### config.mk
export PLATFORM = asap7
export DESIGN_NAME = ctrl_unit
export DESIGN_NICKNAME = d
export VERILOG_FILES = /design/src/rtl/iaaa_pkg.sv /design/src/rtl/ctrl_decode.sv /design/src/rtl/ctrl_unit.sv
export SDC_FILE = /design/constraint.sdc
export NUM_CORES = 1
export LEC_CHECK = 0
export ABC_AREA = 1
export BUFFER_PORTS_ARGS = -buffer_cell BUFx4_ASAP7_75t_R
export CAP_MARGIN = 20
export CORE_MARGIN = 1
export CORE_UTILIZATION = 45
export CORNER = BC
export DETAILED_ROUTE_END_ITERATION = 8
export PLACE_DENSITY = 0.71
export SYNTH_ARGS = -nofsm -noshare
export SYNTH_HDL_FRONTEND = slang
export SYNTH_SLANG_ARGS = --single-unit
export TNS_END_PERCENT = 5
### constraint.sdc
# times in ps, capacitances in fF
create_clock -name Clock -period 540 [get_ports Clock]
set_input_delay 135 -clock Clock [delete_from_list [all_inputs] [get_ports Clock]]
set_output_delay 135 -clock Clock [all_outputs]
set_load 2 [all_outputs]
### src/rtl/iaaa_pkg.sv
// Shared encodings for the IAAA control path: opcodes, register and bus codes,
// ALU operations, sequencer states and the control word layout.
package iaaa_pkg;

   localparam logic [3:0] OP_NOP  = 4'd0;
   localparam logic [3:0] OP_LDAC = 4'd1;
   localparam logic [3:0] OP_STAC = 4'd2;
   localparam logic [3:0] OP_MVR  = 4'd3;
   localparam logic [3:0] OP_ADD  = 4'd4;
   localparam logic [3:0] OP_SUB  = 4'd5;
   localparam logic [3:0] OP_INC  = 4'd6;
   localparam logic [3:0] OP_JPNZ = 4'd7;
   localparam logic [3:0] OP_JMP  = 4'd8;
   localparam logic [3:0] OP_END  = 4'd15;

   localparam logic [4:0] REG_PC   = 5'd0;
   localparam logic [4:0] REG_AR   = 5'd1;
   localparam logic [4:0] REG_AC   = 5'd2;
   localparam logic [4:0] REG_R    = 5'd3;
   localparam logic [4:0] REG_MIDR = 5'd18;
   localparam logic [4:0] REG_IR   = 5'd19;
   localparam logic [4:0] REG_ALL  = 5'd31;

   localparam logic [3:0] RD_PC   = 4'd0;
   localparam logic [3:0] RD_AR   = 4'd1;
   localparam logic [3:0] RD_AC   = 4'd2;
   localparam logic [3:0] RD_R    = 4'd3;
   localparam logic [3:0] RD_MIDR = 4'd4;
   localparam logic [3:0] RD_ALU  = 4'd5;

   localparam logic [2:0] ALU_PASS = 3'd0;
   localparam logic [2:0] ALU_ADD  = 3'd1;
   localparam logic [2:0] ALU_SUB  = 3'd2;
   localparam logic [2:0] ALU_INC  = 3'd3;

   typedef enum logic [2:0] {
      ST_IDLE = 3'd0,
      ST_F1   = 3'd1,
      ST_F2   = 3'd2,
      ST_F3   = 3'd3,
      ST_DEC  = 3'd4,
      ST_EXEC = 3'd5,
      ST_HALT = 3'd6
   } state_t;

   typedef struct packed {
      logic       wr_en;
      logic [4:0] wr_code;
      logic [3:0] rd_sel;
      logic [2:0] alu_op;
      logic       pc_inc;
      logic       mem_rd;
      logic       mem_wr;
      logic       done;
      logic       illegal;
   } ctrl_word_t;

   // Index of the final exec step; opcodes without exec steps never reach EXEC.
   function automatic logic [1:0] last_step(input logic [3:0] op);
      case (op)
         OP_LDAC: last_step = 2'd2;
         OP_STAC: last_step = 2'd1;
         default: last_step = 2'd0;
      endcase
   endfunction

   function automatic logic is_undef(input logic [3:0] op);
      is_undef = (op >= 4'd9) && (op <= 4'd14);
   endfunction

endpackage

### src/rtl/ctrl_decode.sv
// Combinational control-word decode from sequencer state, exec step, opcode and Z.
// IAAA_ILLEGAL_TRAP_EN enables the Illegal flag while halted on an undefined opcode.
module ctrl_decode
   import iaaa_pkg::*;
(
   input  state_t     state,
   input  logic [1:0] step,
   input  logic [3:0] op,
   input  logic       z,
   output ctrl_word_t cw
);

   always_comb begin
      cw = '0;
      case (state)
         ST_F1: begin
            cw.rd_sel  = RD_PC;
            cw.wr_en   = 1'b1;
            cw.wr_code = REG_AR;
            cw.pc_inc  = 1'b1;
         end
         ST_F2: cw.mem_rd = 1'b1;
         ST_F3: begin
            cw.rd_sel  = RD_MIDR;
            cw.wr_en   = 1'b1;
            cw.wr_code = REG_IR;
         end
         ST_EXEC: begin
            case (op)
               OP_LDAC: begin
                  case (step)
                     2'd0: begin
                        cw.rd_sel  = RD_R;
                        cw.wr_en   = 1'b1;
                        cw.wr_code = REG_AR;
                     end
                     2'd1: cw.mem_rd = 1'b1;
                     2'd2: begin
                        cw.rd_sel  = RD_MIDR;
                        cw.wr_en   = 1'b1;
                        cw.wr_code = REG_AC;
                     end
                     default: cw = '0;
                  endcase
               end
               OP_STAC: begin
                  case (step)
                     2'd0: begin
                        cw.rd_sel  = RD_R;
                        cw.wr_en   = 1'b1;
                        cw.wr_code = REG_AR;
                     end
                     2'd1: begin
                        cw.rd_sel = RD_AC;
                        cw.mem_wr = 1'b1;
                     end
                     default: cw = '0;
                  endcase
               end
               OP_MVR: begin
                  cw.rd_sel  = RD_AC;
                  cw.wr_en   = 1'b1;
                  cw.wr_code = REG_R;
               end
               OP_ADD, OP_SUB, OP_INC: begin
                  cw.rd_sel  = RD_ALU;
                  cw.alu_op  = (op == OP_ADD) ? ALU_ADD :
                               (op == OP_SUB) ? ALU_SUB : ALU_INC;
                  cw.wr_en   = 1'b1;
                  cw.wr_code = REG_AC;
               end
               OP_JMP: begin
                  cw.rd_sel  = RD_R;
                  cw.wr_en   = 1'b1;
                  cw.wr_code = REG_PC;
               end
               OP_JPNZ: begin
                  if (!z) begin
                     cw.rd_sel  = RD_R;
                     cw.wr_en   = 1'b1;
                     cw.wr_code = REG_PC;
                  end
               end
               default: cw = '0;
            endcase
         end
         ST_HALT: begin
            cw.done = 1'b1;
`ifdef IAAA_ILLEGAL_TRAP_EN
            // IR is not reloaded while halted, so the trapping opcode is still visible.
            cw.illegal = is_undef(op);
`endif
         end
         default: cw = '0;
      endcase
   end

endmodule

### src/rtl/ctrl_unit.sv
// IAAA fetch/decode/execute sequencer: holds state and exec step, decode is in ctrl_decode.
// IAAA_ILLEGAL_TRAP_EN makes opcodes 9-14 halt with Illegal instead of running as NOP.
module ctrl_unit
   import iaaa_pkg::*;
(
   input  logic       Clock,
   input  logic       Reset_n,
   input  logic       Start,
   input  logic [3:0] IR_out,
   input  logic       Z,
   output logic       WR_en,
   output logic [4:0] WR_code,
   output logic [3:0] RD_sel,
   output logic [2:0] ALU_op,
   output logic       PC_inc,
   output logic       Mem_rd,
   output logic       Mem_wr,
   output logic       Done,
   output logic       Illegal
);

   state_t     state, state_nxt;
   logic [1:0] step, step_nxt;
   ctrl_word_t cw;

   always_comb begin
      state_nxt = state;
      step_nxt  = step;
      case (state)
         ST_IDLE: if (Start) state_nxt = ST_F1;
         ST_F1:   state_nxt = ST_F2;
         ST_F2:   state_nxt = ST_F3;
         ST_F3:   state_nxt = ST_DEC;
         ST_DEC: begin
            step_nxt = 2'd0;
            if (IR_out == OP_END)
               state_nxt = ST_HALT;
`ifdef IAAA_ILLEGAL_TRAP_EN
            else if (is_undef(IR_out))
               state_nxt = ST_HALT;
            else if (IR_out == OP_NOP)
               state_nxt = ST_F1;
`else
            else if (IR_out == OP_NOP || is_undef(IR_out))
               state_nxt = ST_F1;
`endif
            else
               state_nxt = ST_EXEC;
         end
         ST_EXEC: begin
            if (step == last_step(IR_out)) begin
               state_nxt = ST_F1;
               step_nxt  = 2'd0;
            end else begin
               step_nxt = step + 2'd1;
            end
         end
         ST_HALT: if (Start) state_nxt = ST_F1;
         default: begin
            state_nxt = ST_IDLE;
            step_nxt  = 2'd0;
         end
      endcase
   end

   always_ff @(posedge Clock or negedge Reset_n) begin
      if (!Reset_n) begin
         state <= ST_IDLE;
         step  <= 2'd0;
      end else begin
         state <= state_nxt;
         step  <= step_nxt;
      end
   end

   ctrl_decode u_decode (
      .state (state),
      .step  (step),
      .op    (IR_out),
      .z     (Z),
      .cw    (cw)
   );

   assign WR_en   = cw.wr_en;
   assign WR_code = cw.wr_code;
   assign RD_sel  = cw.rd_sel;
   assign ALU_op  = cw.alu_op;
   assign PC_inc  = cw.pc_inc;
   assign Mem_rd  = cw.mem_rd;
   assign Mem_wr  = cw.mem_wr;
   assign Done    = cw.done;
   assign Illegal = cw.illegal;

endmodule

### asap7_excerpts/config.mk
# Some lines of asap7/config.mk
# A value set with ?= is a default, which the design's own settings replace.
export DONT_USE_CELLS          = *x1p*_ASAP7* *xp*_ASAP7*
export DONT_USE_CELLS          += SDF* ICG*
export MIN_ROUTING_LAYER       ?= M2
export MIN_CLK_ROUTING_LAYER   ?= M4
export MAX_ROUTING_LAYER       ?= M7
### asap7_excerpts/tech.lef
# Some lines of asap7/lef/asap7_tech_1x_201209.lef
LAYER M2
  TYPE ROUTING ;
  DIRECTION HORIZONTAL ;
  WIDTH 0.018 ;
  PITCH 0.045 0.036 ;
END M2
LAYER M3
  TYPE ROUTING ;
  DIRECTION VERTICAL ;
  PITCH 0.036 ;
  WIDTH 0.018 ;
END M3
LAYER M4
  TYPE ROUTING ;
  DIRECTION HORIZONTAL ;
  PITCH 0.048 ;
  WIDTH 0.024 ;
END M4
LAYER M5
  TYPE ROUTING ;
  DIRECTION VERTICAL ;
  PITCH 0.048 ;
  WIDTH 0.024 ;
END M5
LAYER M6
  TYPE ROUTING ;
  DIRECTION HORIZONTAL ;
  PITCH 0.064 ;
  WIDTH 0.032 ;
END M6
LAYER M7
  TYPE ROUTING ;
  DIRECTION VERTICAL ;
  PITCH 0.064 ;
  WIDTH 0.032 ;
  TYPE ROUTING ;
  DIRECTION VERTICAL ;
END M7
# Some lines of asap7/lef/asap7sc7p5t_28_R_1x_220121a.lef
SITE asap7sc7p5t
  CLASS CORE ;
  SIZE 0.054 BY 0.270 ;
END asap7sc7p5t
### asap7_excerpts/setRC.tcl
# Some lines of asap7/setRC.tcl
# Resistance in kohm and capacitance in fF, per um of wire. Final timing uses extracted values instead.
set_layer_rc -layer M2 -resistance 4.62311E-02 -capacitance 1.84542E-01
set_layer_rc -layer M3 -resistance 3.63251E-02 -capacitance 1.53955E-01
set_layer_rc -layer M4 -resistance 2.03083E-02 -capacitance 1.89434E-01
set_layer_rc -layer M5 -resistance 1.93005E-02 -capacitance 1.71593E-01
set_layer_rc -layer M6 -resistance 1.18619E-02 -capacitance 1.76146E-01
set_layer_rc -layer M7 -resistance 1.25311E-02 -capacitance 1.47030E-01
set_wire_rc -signal -resistance 3.23151E-02 -capacitance 1.73323E-01
set_wire_rc -clock -resistance 5.13971E-02 -capacitance 1.44549E-01
### asap7_excerpts/cells.lib
/* Parts of the Liberty data used for synthesis and timing (excerpt, values as in the source). It
   holds, for a selection of cell families, the type with the most total area after synthesis of the
   first run. It also covers part of the worst setup path after synthesis of the first run. Some of
   that path's arcs have their delay table, in full. Further tables are examples, with their first
   few index points only. Units and nominal conditions, the same in each file, are given once.
   Everything else is left out. */
/* asap7/lib/NLDM/asap7sc7p5t_AO_RVT_FF_nldm_211120.lib.gz */
library (asap7sc7p5t_AO_RVT_FF_nldm_211120) {
  delay_model : table_lookup;
  capacitive_load_unit (1,ff);
  leakage_power_unit : "1pW";
  time_unit : "1ps";
  voltage_unit : "1V";
  input_threshold_pct_fall : 50;
  input_threshold_pct_rise : 50;
  nom_temperature : 0;
  nom_voltage : 0.77;
  output_threshold_pct_fall : 50;
  output_threshold_pct_rise : 50;
  slew_lower_threshold_pct_fall : 10;
  slew_lower_threshold_pct_rise : 10;
  slew_upper_threshold_pct_fall : 90;
  slew_upper_threshold_pct_rise : 90;
  operating_conditions (PVT_0P77V_0C) {
    process : 1;
    temperature : 0;
    voltage : 0.77;
  }
  lu_table_template (delay_template_7x7_x1) {
    variable_1 : input_net_transition;
    variable_2 : total_output_net_capacitance;
  }
  cell (AO21x1_ASAP7_75t_R) {
    area : 0.08748;
    pin (Y) {
      direction : output;
      function : "(A1 * A2) + (B)";
      max_capacitance : 46.08;
      timing () {
        related_pin : "A1";
        timing_sense : positive_unate;
        timing_type : combinational;
        cell_fall (delay_template_7x7_x1) {
          index_1 ("5, 10, 20, 40, 80, 160, 320");
          index_2 ("0.72, 1.44, 2.88, 5.76, 11.52, 23.04, 46.08");
          values ( \
            "14.2571, 16.4411, 20.2241, 27.1479, 40.5492, 67.1766, 120.356", \
            "15.7496, 17.9323, 21.7202, 28.649, 42.0583, 68.6894, 121.87", \
            "18.6259, 20.8265, 24.6215, 31.5558, 44.9752, 71.6158, 124.8", \
            "22.8343, 25.0844, 28.9883, 36.0342, 49.4996, 76.1285, 129.303", \
            "28.8652, 31.261, 35.103, 42.2648, 55.7363, 82.5066, 135.692", \
            "37.7409, 40.306, 44.4185, 51.5643, 65.0574, 91.8543, 145.171", \
            "51.3679, 54.197, 58.655, 65.942, 79.5256, 106.239, 159.547" \
          );
        }
      }
    }
    pin (A1) {
      direction : input;
      capacitance : 0.620008;
    }
    pin (A2) {
      direction : input;
      capacitance : 0.634173;
    }
    pin (B) {
      direction : input;
      capacitance : 0.634463;
    }
  }
}
/* asap7/lib/NLDM/asap7sc7p5t_INVBUF_RVT_FF_nldm_220122.lib.gz */
library (asap7sc7p5t_INVBUF_RVT_FF_nldm_211120) {
  lu_table_template (delay_template_7x7_x1) {
    variable_1 : input_net_transition;
    variable_2 : total_output_net_capacitance;
  }
  cell (INVx5_ASAP7_75t_R) {
    area : 0.10206;
    pin (Y) {
      direction : output;
      function : "!A";
      max_capacitance : 184.32;
      timing () {
        related_pin : "A";
        timing_sense : negative_unate;
        timing_type : combinational;
        cell_rise (delay_template_7x7_x1) {
          index_1 ("5, 10, 20, 40, 80, 160, 320");
          index_2 ("2.88, 5.76, 11.52, 23.04, 46.08, 92.16, 184.32");
          values ( \
            "4.66341, 6.25112, 9.39835, 15.57, 27.9205, 52.5381, 101.83", \
            "5.95016, 7.91316, 11.0604, 17.2807, 29.599, 54.2044, 103.497", \
            "7.76345, 10.3755, 14.3689, 20.7439, 32.9083, 57.5818, 106.967", \
            "10.2751, 13.7184, 19.1328, 27.262, 40.0194, 64.739, 113.874", \
            "13.8298, 18.3732, 25.7223, 36.6503, 53.0296, 78.6271, 127.775", \
            "19.0546, 25.2255, 34.7286, 49.5907, 71.4266, 104.524, 155.611", \
            "26.9671, 35.004, 47.7473, 67.4815, 96.847, 141.231, 207.627" \
          );
        }
      }
    }
    pin (A) {
      direction : input;
      capacitance : 3.22842;
    }
  }
}
/* asap7/lib/NLDM/asap7sc7p5t_SIMPLE_RVT_FF_nldm_211120.lib.gz */
library (asap7sc7p5t_SIMPLE_RVT_FF_nldm_250407) {
  lu_table_template (delay_template_7x7) {
    variable_1 : input_net_transition;
    variable_2 : total_output_net_capacitance;
  }
  cell (NAND2x1_ASAP7_75t_R) {
    area : 0.08748;
    cell_leakage_power : 73.0228;
    leakage_power () {
      value : 73.0228;
    }
    pin (Y) {
      direction : output;
      function : "(!A) + (!B)";
      max_capacitance : 46.08;
    }
    pin (A) {
      direction : input;
      capacitance : 1.07898;
    }
    pin (B) {
      direction : input;
      capacitance : 1.08055;
    }
  }
  cell (NOR2x1_ASAP7_75t_R) {
    area : 0.08748;
    cell_leakage_power : 45.8729;
    leakage_power () {
      value : 45.8729;
    }
    pin (Y) {
      direction : output;
      function : "(!A * !B)";
      max_capacitance : 46.08;
    }
    pin (A) {
      direction : input;
      capacitance : 1.08944;
    }
    pin (B) {
      direction : input;
      capacitance : 1.10419;
    }
  }
  cell (NOR2x2_ASAP7_75t_R) {
    area : 0.1458;
    pin (Y) {
      direction : output;
      function : "(!A * !B)";
      max_capacitance : 92.16;
      timing () {
        related_pin : "B";
        timing_sense : negative_unate;
        timing_type : combinational;
        cell_fall (delay_template_7x7) {
          index_1 ("5, 10, 20, 40, 80, 160, 320");
          index_2 ("1.44, 2.88, 5.76, 11.52, 23.04, 46.08, 92.16");
          values ( \
            "5.86813, 7.70801, 11.1926, 17.9782, 31.4243, 58.2218, 111.784", \
            "7.20706, 9.18673, 12.7118, 19.545, 33.0224, 59.8424, 113.377", \
            "8.93499, 11.553, 15.7468, 22.679, 36.2024, 63.0602, 116.682", \
            "11.2469, 14.6501, 20.1329, 28.7236, 42.6161, 69.531, 123.135", \
            "14.3224, 18.793, 26.023, 37.358, 54.6758, 82.4575, 136.105", \
            "18.4472, 24.3319, 33.7411, 48.7668, 71.5415, 106.529, 162.142", \
            "23.7494, 31.6237, 44.0818, 63.6772, 93.9787, 140.067, 210.148" \
          );
        }
      }
    }
    pin (A) {
      direction : input;
      capacitance : 2.10831;
    }
    pin (B) {
      direction : input;
      capacitance : 2.22658;
    }
  }
}
/* asap7/lib/NLDM/asap7sc7p5t_SEQ_RVT_FF_nldm_220123.lib */
library (asap7sc7p5t_SEQ_RVT_FF_nldm_220123) {
  power_lut_template (passive_power_template_7x1) {
    variable_1 : input_transition_time;
  }
  cell (DFFASRHQNx1_ASAP7_75t_R) {
    area : 0.37908;
    leakage_power () {
      value : 190.671;
    }
    pin (QN) {
      direction : output;
      function : "IQN";
      max_capacitance : 46.08;
    }
    pin (CLK) {
      direction : input;
      capacitance : 0.503152;
      internal_power () {
        when : "(!D * !RESETN * !SETN * !QN)";
        rise_power (passive_power_template_7x1) {
          index_1 ("5, 10");
          values ( \
            "0.3345, 0.32966" \
          );
        }
      }
    }
    pin (D) {
      direction : input;
      capacitance : 0.623429;
    }
    pin (RESETN) {
      direction : input;
      capacitance : 0.802909;
    }
    pin (SETN) {
      direction : input;
      capacitance : 1.16446;
    }
    ff (IQN,IQNN) {
      clear : "!SETN";
      clocked_on : "CLK";
      next_state : "!D";
      preset : "!RESETN";
    }
  }
}
# Yosys cells after proc, flatten, opt, wreduce, memory -nomap -nowiden
# Cells that the tools add are included.
[totals]
output_inout_bits = 18
register_bits = 5
elab_cells = 60
inputBits = 8
[classes]
n_eq_ne = 20
mux = 26
magnitude_cmp = 2
n_reduce_logical = 9
n_addsub = 1
[ops]
columns = ["cell", "n"]
rows = [
  ["10-bit one-hot mux with 6 select lines", 1],
  ["10-bit one-hot mux with 3 select lines", 1],
  ["3-bit 2-to-1 mux", 7],
  ["10-bit one-hot mux with 2 select lines", 1],
  ["3-bit one-hot mux with 6 select lines", 1],
  ["4-bit by 3-bit equality test with 1-bit output, second input constant", 4],
  ["2-bit one-hot mux with 2 select lines", 3],
  ["10-bit 2-to-1 mux", 1],
  ["3-bit equality test, second input constant", 3],
  ["4-bit by 2-bit equality test with 1-bit output, second input constant", 2],
  ["4-bit equality test, second input constant", 2],
  ["4-bit one-hot mux with 2 select lines", 1],
  ["3-bit by 2-bit equality test with 1-bit output, second input constant", 2],
  ["6-bit 2-to-1 mux", 1],
  ["1-bit one-hot mux with 2 select lines", 3],
  ["5-bit OR reduction", 1],
  ["4-bit by 1-bit equality test with 1-bit output, second input constant", 1],
  ["4-bit greater-or-equal comparator, second input constant", 1],
  ["4-bit less-or-equal comparator, second input constant", 1],
  ["4-bit zero test", 1],
  ["1-bit 2-to-1 mux", 4],
  ["2-bit 2-to-1 mux", 2],
  ["3-bit by 1-bit equality test with 1-bit output, second input constant", 1],
  ["3-bit zero test", 1],
  ["other kinds (12)", 12],
]

# Depth between registers and ports, before layout
# Gate-level depths: netlist of the first run.
[logic_depth]
word_depth = 6
mapped_depth = 8
ltp_nobuf = 7

# Cells and area by module
# Synthesis of the first run repeated with hierarchy kept, for this count alone.
[hier_totals]
cells_unflattened = 123
hier_area_um2 = 12.932
[by_module_without_submodules]
columns = ["module", "area_each_um2", "seq_area_each_um2", "cells_per_inst", "instances"]
rows = [
  ["ctrl_unit", 6.853, 1.895, 59, 1],
  ["ctrl_decode", 6.080, 0.000, 64, 1],
]

# Worst setup path after synthesis of the first run
# Ideal clock, no wire load.
[synth_timing]
path_kind = "in2out"
from = "in IR_out[0]"
to = "out WR_code[0]"
path_stages = 8
arrival_time_ps = 228.2
path_slack_ps = 176.8
required_time_ps = 405.0
n_path_buf = 1
cell_sequence = "BUFx6f > INVx5 > NOR2x2 > NAND2x2 > INVx1 > AO21x1 > OAI21x1 > OAI21x1"
[synth_between]
elab_chain_len = 4
word_cells_on_any_way = 11
cone_classes = "8 x eq/ne; 2 x mux; 1 x reduce/logical"
[synth_lines]
columns = ["item", "line", "source"]
rows = [
  ["start: declaration", "ctrl_unit.sv:9", "input logic [3:0] IR_out,"],
  ["4-bit by 3-bit equality test with 1-bit output", "ctrl_decode.sv:29", "case (op)"],
  ["3-bit OR reduction", "ctrl_decode.sv:29", ""],
  ["10-bit one-hot mux with 6 select lines (*)", "ctrl_decode.sv:29", ""],
  ["10-bit one-hot mux with 3 select lines (*)", "ctrl_decode.sv:15", "case (state)"],
  ["end: declaration", "ctrl_unit.sv:12", "output logic [4:0] WR_code,"],
]
# Every way passes the cells marked *; elsewhere a longest branch is shown, timed or not.

# Final worst setup path of the first run
[layout_timing]
from = "in IR_out[2]"
to = "out WR_code[0]"
# Same word-level chain as after synthesis.

# The excerpt's cells in the synthesized netlist of the first run
[synth_cell_usage]
columns = ["cell_type", "n", "total_area_um2"]
rows = [
  ["DFFASRHQNx1", 5, 1.895],
  ["NAND2x1", 13, 1.137],
  ["NOR2x1", 13, 1.137],
  ["AO21x1", 5, 0.437],
  ["NOR2x2", 3, 0.437],
  ["INVx5", 2, 0.204],
  ["other types (25)", 71, 7.144],
  ["all cells", 112, 12.393],
]

# Cell delays on the worst setup path before layout of the first run
# Ideal clock, no wire load.
[synth_path_start]
path_kind = "in2out"
port_arrival_ps = 135.0
[synth_path_arcs]
columns = ["cell_type", "arc", "edges", "input_slew_ps", "fanout", "load_fF", "cell_delay_ps", "t_out_ps"]
rows = [
  ["BUFx6f", "A -> Y", "fall -> fall", 0.0, 7, 9.88, 13.5, 148.5],
  ["INVx5", "A -> Y", "fall -> rise", 11.8, 4, 4.53, 7.5, 156.0],
  ["NOR2x2", "B -> Y", "rise -> fall", 8.9, 2, 3.64, 9.8, 165.8],
  ["NAND2x2", "B -> Y", "fall -> rise", 13.7, 2, 1.76, 9.3, 175.1],
  ["INVx1", "A -> Y", "rise -> fall", 13.6, 2, 1.69, 9.4, 184.5],
  ["AO21x1", "A1 -> Y", "fall -> fall", 11.6, 2, 2.18, 20.3, 204.8],
  ["OAI21x1", "A2 -> Y", "fall -> rise", 14.1, 1, 1.38, 11.4, 216.2],
  ["OAI21x1", "B -> Y", "rise -> fall", 15.7, 1, 2.00, 12.0, 228.2],
]
[synth_capture]
arrival_time_ps = 228.2
required_time_ps = 405.0
path_slack_ps = 176.8

==> flow_metrics.py, run 1 <==
metrics = {
    "worst_setup_path": {
        "required_ps": 405,
        "end_kind": "output port",
        "startpoint_type": "input pin",
        "critPathMaxFanout": 5,
        "arrival_ps": 266,
        "critical_path_class": "input pin to output port",
    },
    "global_route": {
        "grt_pass1_vias": 919,
        "grt_pass1_wl_um": 378,
        "grt_max_degree": 9,
        "grt.overflow.total": 0,
        "grt_usage_pct": 5.59,
    },
    "yosys": {
        "syn-cell-area_um2": 12.4,
        "syn_inst": 112,
        "yosys_register_bits": 5,
        "syn_avg_cell_area_um2": 0.111,
        "ys_warn_count": 1,
        "synth_top_area_cell": "DFFASRHQNx1",
        "synth_top_area_share_pct": 15.3,
        "yosys-top-cells-area": "DFFASRHQNx1, NAND2x1, NOR2x1, OAI21x1, AOI21x1",
        "ys_seq_area_share_pct": 15.3,
        "synth_cell_types": 31,
    },
    "die": {
        "fp.coreArea_um2": 26.6,
        "rows": 19,
        "die_h_um": 7.25,
        "dieWidth_um": 7.25,
        "fp.dieArea_um2": 52.5,
        "ioPinCount": 26,
        "start_util_pct": 46.6,
    },
    "placed_design": {
        "finalWeightedCongestion": 0.487,
        "dp_cells": 168,
        "port_buffers": 20,
        "dp_hpwl_um": 198,
        "preCtsSetupSlack_ps": 139,
    },
    "cells_and_area": {
        "multiInputGateArea_um2": 8.19,
        "antenna_cells": 0,
        "final_cells": 172,
        "final_net_count": 143,
        "final_common_cell": "BUFx4",
        "seqCellArea_um2": 1.90,
        "n_fill_cell": 152,
        "layout-drive-gt1-share_pct": 34.3,
        "area_delta_synth_final_pct": 21.6,
        "layout_common_cells": "BUFx4, NOR2x1, NAND2x1",
    },
    "power_and_ir_drop": {
        "p_leak_nw": 8.65,
        "ir_worst_vdd_mv": 3.87,
        "p_total_w": 0.000167,
        "p_per_area_nw_per_um2": 11000,
    },
    "cts": {
        "cts_tree": "built",
        "cts_root_buf": "BUFx2",
        "clk_latency_ps": 26,
        "cts_buffers": 3,
        "clkSinkCount": 5,
        "cts_buffer_depth": 2,
        "cts_setup_buffers": 0,
        "cts_resized": 0,
        "h-tree-depth": 1,
        "path_clk_slew_ps": 8,
        "cts_hold_buf": 0,
    },
    "timing": {
        "finalSetupTns_ps": 0,
        "slew-limit-headroom_pct": 78.9,
        "fmax_mhz": 2490,
        "finalCritPeriodShare_pct": 74.3,
        "finalClockSkew_ps": 1.28,
        "slew_viol_final": 0,
        "tightest_slew_ps": 67.5,
        "rsz0062_at_grt": "no",
        "fin_ws_ps": 139,
        "period_needed_ps": 401,
        "finalHoldViolations": 0,
        "setup_viol": 0,
    },
    "route": {
        "drt-pass1-iter-count": 2,
        "avgViaCountPerCell": 5.49,
        "vias": 945,
        "wl_m2_um": 70,
        "drt-total-wl_um": 217,
        "wl_per_cell_um": 1.26,
        "drtIter0Drc": 12,
        "drc": 0,
        "wl_m4_um": 22,
        "drtAntennaViolNets": 0,
        "wl_m3_um": 107,
    },
    "run": {
        "cap_violations": 0,
    },
    "status": {
        "status": "finished clean",
    },
    "min_path": {
        "hold_class": "register to register",
    },
}
stage by stage:
step	utilization, %	instance area (um2)	hold slack, ps
2_1_floorplan	-	12.7	47.2
3_3_place_gp	55.6	14.8	50.6
3_5_place_dp	55.6	14.8	49.5
4_1_cts	56.7	15.1	49.5
5_1_grt	56.7	15.1	52.2
6_report	56.7	15.1	49.2
synth_stat cells (all sizes together):
| library cell | count |
|---|---|
| NAND2 | 18 |
| AND4 | 2 |
| OAI21 | 8 |
| OA211 | 1 |
| OR4 | 3 |
| TIELO | 1 |
| OA21 | 1 |
| TIEHI | 1 |
| AOI21 | 7 |
| NOR3 | 1 |
| NOR2 | 16 |
| AND3 | 6 |
| AOI211 | 1 |
| DFFASRHQN | 5 |
| INV | 19 |
| NAND3 | 3 |
| XOR2 | 1 |
| AND2 | 1 |
| BUF | 10 |
| AO21 | 6 |
| AOI22 | 1 |
cell families (layout without fill, tap and decap cells):
logic type,count (synthesis),after routing,share of synthesized area [%]
xor gates and xnor gates,1,1,1.29
and+or+nand+nor,50,50,42.0
DFF,5,5,15.3
AOI/OAI and AO/OA,25,25,22.8
buffers and inverters,29,43,17.9
other,2,10,0.706
flip-flops by register name, indices dropped and copies added, names as in the netlist:
register  cells
state         3
step          2
per-layer routing:
metal | GRT usage, % | up-vias | part of all wire [%]
M1 | - | 386 | -
M2 | 11.5 | 489 | 32
M3 | 11.5 | 52 | 49
M4 | 2.19 | 18 | 10
M5 | 2.08 | 0 | 6.9
M6 | 0 | 0 | 0
M7 | 0 | - | 0
path summary, 6_finish.rpt:
check,start,endpoint,slack (ps),cells past startpoint
setup reg to reg,state[2]$_DFFE_PN0P_,step[1]$_DFFE_PN0N_,363,5
hold / removal,step[0]$_DFFE_PN0N_,step[0]$_DFFE_PN0N_,49,1
min in group asynchronous,Reset_n,state[1]$_DFFE_PN0P_,106,1
setup / recovery,IR_out[2],WR_code[0],139,8
max in group asynchronous,Reset_n,step[0]$_DFFE_PN0N_,423,1
hold reg to reg,step[0]$_DFFE_PN0N_,step[0]$_DFFE_PN0N_,49,1
final cells by class:
| class | count | share of cell area [%] |
|---|---|---|
| tie cells | 10 | 2.90 |
| clock buffers | 4 | 1.93 |
| multi-input cells | 76 | 54.4 |
| flip-flops and latches | 5 | 12.6 |
| well taps | 38 | 7.35 |
| inverters | 19 | 7.35 |
| repair buffers | 20 | 13.5 |
where the power goes:
group / internal (W) / switching, W / total [W] / leakage [nW]
combinational: 0.0000498 / 0.0000618 / 0.000112 / 7.91
sequential: 0.0000227 / 0.0000169 / 0.0000396 / 0.565
clock: 0.00000970 / 0.00000565 / 0.0000153 / 0.174
total: 0.0000822 / 0.0000843 / 0.000167 / 8.65
critical path: stages:
cell     delay (ps)
BUFx4            18
NOR2x2           16
INVx2            15
NOR2x1           16
AO21x1           23
OAI21x1          12
OAI21x1           9
BUFx4            21
(Power assumes the default switching activity.)
==> run 2: changes to the inputs <==
- ABC_AREA: 1 -> 0
- PLACE_DENSITY: 0.71 -> 0.75
- clock period: 540 -> 350 ps (I/O delays scaled with it)
==> run 2 against run 1 <==
Against the previous run:
- via count fell by 1.9%
- largest power group unchanged
- cell count fell by 13%
- global-route usage rose by 0.65 points
- design area fell by 14%
- clock power rose by 53%
==> flow_metrics.py, run 2 <==
metrics = {
    "status": {
        "status": "finished clean",
    },
    "worst_setup_path": {
        "critPathMaxFanout": 11,
        "critical_path_class": "register to output port",
        "cp_num_buf_inv": 2,
        "startpoint_type": "register",
        "required_ps": 263,
        "path_cells": "INVx1 > AND3x1 > AND3x1 > AO211x2 > BUFx4",
        "r2r_cells": 4,
        "arrival_ps": 226,
        "critical-path-max-stage-delay_ps": 63,
        "cp_top_family": "simple AND/OR/NAND/NOR gates",
        "cp_common_cell": "AND3x1",
        "path_depth": 5,
        "end_kind": "output port",
        "rrSetupSlack_ps": 143,
        "cp_slowest_cell": "DFFASRHQNx1",
    },
    "yosys": {
        "synth_top_area_share_pct": 18.4,
        "ys_async_sr_fraction_pct": 100,
        "synth_cell_types": 27,
        "yosys_register_bits": 5,
        "syn_avg_cell_area_um2": 0.106,
        "synth_top_area_cell": "DFFASRHQNx1",
        "ys_seq_area_share_pct": 18.4,
        "synth_commonest_cells": "AND3x1, INVx1, BUFx2, OA21x2, AND2x2",
        "yosys-top-cells-area": "DFFASRHQNx1, AND3x1, OA21x2, BUFx2, AND2x2",
        "syn-cell-area_um2": 10.3,
        "syn_inst": 97,
        "ys_warn_count": 1,
        "synth_top_flop_cell": "DFFASRHQNx1",
    },
    "die": {
        "fp.dieArea_um2": 46.0,
        "rows": 17,
        "dieWidth_um": 6.78,
        "ioPinCount": 26,
        "fp.coreArea_um2": 21.8,
        "die_h_um": 6.78,
        "start_util_pct": 47.2,
    },
    "route": {
        "avgViaCountPerCell": 6.18,
        "drc": 0,
        "vias": 927,
        "wl_per_cell_um": 1.51,
        "drtIter0Drc": 45,
        "drt-total-wl_um": 226,
        "drt-pass1-iter-count": 2,
        "drtAntennaViolNets": 0,
    },
    "cells_and_area": {
        "top_register": "state",
        "multiInputGateArea_um2": 6.71,
        "seqCellArea_um2": 1.90,
        "largest_reg_flops": 3,
        "final_common_cell": "BUFx4",
        "postLayoutCoreUtil_pct": 59.2,
        "area_delta_synth_final_pct": 25.4,
        "final_net_count": 125,
        "reg.largest.list": "state x3, step x2",
        "n_fill_cell": 139,
        "layout-drive-gt1-share_pct": 44.0,
        "layout_common_cells": "BUFx4, AND3x1, INVx1",
        "antenna_cells": 0,
    },
    "global_route": {
        "grt_pass1_vias": 869,
        "grt.overflow.total": 0,
        "grt_max_degree": 12,
        "grt_usage_pct": 6.24,
        "grt_pass1_wl_um": 362,
    },
    "cts": {
        "h-tree-depth": 1,
        "cts_tree": "built",
        "cts_root_buf": "BUFx2",
        "path_clk_slew_ps": 9,
        "cts_buffer_depth": 2,
        "cts_setup_buffers": 0,
        "cts_resized": 0,
        "cts_buffers": 3,
        "cts_hold_buf": 0,
        "clkSinkCount": 5,
        "clk_latency_ps": 26,
    },
    "timing": {
        "fin_ws_ps": 36.8,
        "finalClockSkew_ps": 1.12,
        "slew-limit-headroom_pct": 81.9,
        "finalHoldViolations": 0,
        "fmax_mhz": 3190,
        "rsz0062_at_grt": "no",
        "finalSetupTns_ps": 0,
        "finalCritPeriodShare_pct": 89.5,
        "slew_viol_final": 0,
        "period_needed_ps": 313,
        "tightest_slew_ps": 58.0,
        "setup_viol": 0,
    },
    "power_and_ir_drop": {
        "p_leak_nw": 7.59,
        "p_per_area_nw_per_um2": 16300,
        "ir_worst_vdd_mv": 6.86,
    },
    "placed_design": {
        "finalWeightedCongestion": 0.482,
        "port_buffers": 20,
        "dp_hpwl_um": 177,
        "preCtsSetupSlack_ps": 39.4,
    },
    "run": {
        "cap_violations": 0,
    },
    "min_path": {
        "hold_class": "input pin to asynchronous set/reset pin",
    },
}
-- run 2: final cells by class --
| class | count | share of cell area [%] |
|---|---|---|
| inverters | 12 | 4.18 |
| multi-input cells | 65 | 52.0 |
| clock buffers | 4 | 2.26 |
| well taps | 34 | 7.68 |
| tie cells | 10 | 3.39 |
| repair buffers | 20 | 15.8 |
| flip-flops and latches | 5 | 14.7 |
-- run 2: kinds of logic after synthesis --
family                   synth area share [%]
AND/OR/NAND/NOR                          34.8
AO/OA/AOI/OAI                            29.0
buffers and inverters                    15.6
flip-flops                               18.4
other                                   0.850
adder cells (fa/ha/maj)                  1.27
-- run 2: routing by layer --
layer,global-route usage (%),routed length (um)
M7,0,0
M6,0,0
M5,2.07,10
M4,3.46,28
M3,12.2,110
M2,12.8,76
-- run 2: worst register-to-register path, delay by kind of cell, from the launching register on --
family                 cells  stage delay (ps)
DFF                        1               63
and+or+nand+nor            2               82
AOI/OAI and AO/OA          1               19
buffers and inverters      1               30
-- run 2: stage by stage --
stage | total power (W) | cell area [um2] | cells | hold slack [ps]
floorplan | 0.000156 | 10.6 | 105 | 57.0
global placement | 0.000186 | 12.6 | 146 | 62.7
detailed placement | 0.000186 | 12.6 | 146 | 63.9
CTS | 0.000210 | 12.9 | 150 | 58.2
global route | 0.000217 | 12.9 | 150 | 57.3
finish | 0.000210 | 12.9 | 150 | 58.3
-- run 2: power breakdown --
part	total, W	internal [W]	switching [W]
combinational	0.000135	0.0000767	0.0000584
sequential	0.0000512	0.0000309	0.0000202
clock	0.0000234	0.0000149	0.00000847
-- run 2: worst paths after layout --
check | start | endpoint
min in group Clock | state[0]$_DFFE_PN0P_ | state[0]$_DFFE_PN0P_
worst min-delay path | Reset_n | state[0]$_DFFE_PN0P_
worst max-delay path | state[2]$_DFFE_PN0P_ | WR_code[1]
max in group asynchronous | Reset_n | step[1]$_DFFE_PN0N_
worst max register to register | state[2]$_DFFE_PN0P_ | step[1]$_DFFE_PN0N_
worst min register to register | state[0]$_DFFE_PN0P_ | state[0]$_DFFE_PN0P_
==> run 3: changes to the inputs <==
- CORE_UTILIZATION: 45 -> 35
- PLACE_DENSITY: 0.75 -> unset
==> run 3 against run 2 <==
Against the previous run:
- cell count up 2.7%
- first-iteration DRC count is the same
- wire length fell by 2.7%
- critical endpoint unchanged
- largest power group unchanged
- non-clock buffer count unchanged
- setup slack got worse by 0.59 ps
- count of clock-buffer cells in the layout unchanged
- via count grew 2.5%
==> flow_metrics.py, run 3 (synthesis gave the netlist of run 2 again) <==
metrics = {
    "die": {
        "fp.dieArea_um2": 55.1,
        "dieWidth_um": 7.42,
        "die_h_um": 7.42,
        "start_util_pct": 37.5,
        "fp.coreArea_um2": 27.4,
        "rows": 19,
        "ioPinCount": 26,
    },
    "global_route": {
        "grt_max_degree": 12,
        "grt_pass1_wl_um": 357,
        "grt_pass1_vias": 851,
        "grt.overflow.total": 0,
        "grt_usage_pct": 4.73,
    },
    "timing": {
        "finalCritPeriodShare_pct": 89.7,
        "finalSetupTns_ps": 0,
        "slew_viol_final": 0,
        "fmax_mhz": 3190,
        "period_needed_ps": 314,
        "slew-limit-headroom_pct": 81.9,
        "rsz0062_at_grt": "no",
        "tightest_slew_ps": 58.0,
        "finalHoldViolations": 0,
        "setup_viol": 0,
        "finalClockSkew_ps": 0.988,
    },
    "worst_setup_path": {
        "critical-path-max-stage-delay_ps": 63,
        "critical_path_class": "register to output port",
        "end_kind": "output port",
        "critPathMaxFanout": 11,
        "path_cells": "INVx1 > AND3x1 > AND3x1 > AO211x2 > BUFx4",
        "required_ps": 263,
        "cp_common_cell": "AND3x1",
        "cp_top_family": "simple AND/OR/NAND/NOR gates",
        "arrival_ps": 226,
        "startpoint_type": "register",
        "cp_num_buf_inv": 2,
        "rrSetupSlack_ps": 143,
        "cp_slowest_cell": "DFFASRHQNx1",
    },
    "cells_and_area": {
        "final_common_cell": "BUFx4",
        "largest_reg_flops": 3,
        "reg.largest.list": "state x3, step x2",
        "seqCellArea_um2": 1.90,
        "top_register": "state",
        "area_delta_synth_final_pct": 26.5,
        "final_net_count": 125,
        "multiInputGateArea_um2": 6.71,
        "layout-drive-gt1-share_pct": 44.0,
        "antenna_cells": 0,
        "layout_common_cells": "BUFx4, AND3x1, INVx1",
        "postLayoutCoreUtil_pct": 47.5,
        "final_area_um2": 13.0,
        "n_fill_cell": 182,
    },
    "cts": {
        "clk_latency_ps": 26,
        "cts_resized": 0,
        "cts_setup_buffers": 0,
        "cts_buffers": 3,
        "cts_root_buf": "BUFx2",
        "cts_hold_buf": 0,
        "path_clk_slew_ps": 9,
        "cts_tree": "built",
        "clkSinkCount": 5,
        "cts_buffer_depth": 2,
        "h-tree-depth": 1,
    },
    "placed_design": {
        "placed_cell_area_um2": 12.7,
        "dp_hpwl_um": 178,
        "port_buffers": 20,
        "finalWeightedCongestion": 0.476,
    },
    "route": {
        "drtIter0Drc": 45,
        "wl_per_cell_um": 1.43,
        "drt-pass1-iter-count": 2,
        "avgViaCountPerCell": 6.17,
        "drc": 0,
        "drtAntennaViolNets": 0,
        "wl_m2_um": 81,
        "wl_m3_um": 99,
        "vias": 950,
        "wl_m4_um": 28,
        "drt-total-wl_um": 220,
    },
    "status": {
        "status": "finished clean",
    },
    "min_path": {
        "hold_class": "input pin to asynchronous set/reset pin",
    },
    "run": {
        "cap_violations": 0,
    },
    "power_and_ir_drop": {
        "ir_worst_vdd_mv": 6.85,
        "p_per_area_nw_per_um2": 16100,
        "p_leak_nw": 7.59,
    },
}
## run 3: worst paths after layout
path	start	to	cells after the start
worst max-delay path	state[2]$_DFFE_PN0P_	WR_code[1]	5
worst min-delay path	Reset_n	state[1]$_DFFE_PN0P_	1
worst max register to register	state[2]$_DFFE_PN0P_	step[1]$_DFFE_PN0N_	4
worst min register to register	state[0]$_DFFE_PN0P_	state[0]$_DFFE_PN0P_	1
max in group asynchronous	Reset_n	step[0]$_DFFE_PN0N_	1
min in group Clock	state[0]$_DFFE_PN0P_	state[0]$_DFFE_PN0P_	1
## run 3: per-stage QoR
step / setup WS (ps) / power [W] / hold slack [ps] / cells
2_1_floorplan: 70.2 / 0.000156 / 57.0 / 105
3_3_place_gp: 40.6 / 0.000187 / 63.7 / 150
3_5_place_dp: 39.0 / 0.000186 / 62.3 / 150
4_1_cts: 37.8 / 0.000210 / 58.1 / 154
5_1_grt: 28.3 / 0.000218 / 57.0 / 154
6_report: 36.2 / 0.000209 / 58.3 / 154
## run 3: routing by layer
metal / vias up / share of wire (%) / track usage, %
M7: - / 0 / 0
M4: 12 / 13 / 2.32
M3: 77 / 45 / 8.62
M1: 368 / - / -
M2: 493 / 37 / 10.3
M5: 0 / 4.5 / 2.00
M6: 0 / 0 / 0
## run 3: final cells by class
class,count,area share (%)
multi-input combinational,65,51.5
tap,38,8.51
tie,10,3.36
timing repair buffer,20,15.7
clock buffer,4,2.24
inverter,12,4.14
sequential,5,14.6
## run 3: where the power goes
part           internal [W]  switching, W   total, W
combinational     0.0000767     0.0000578   0.000134
sequential        0.0000309     0.0000202  0.0000511
clock             0.0000150    0.00000858  0.0000235
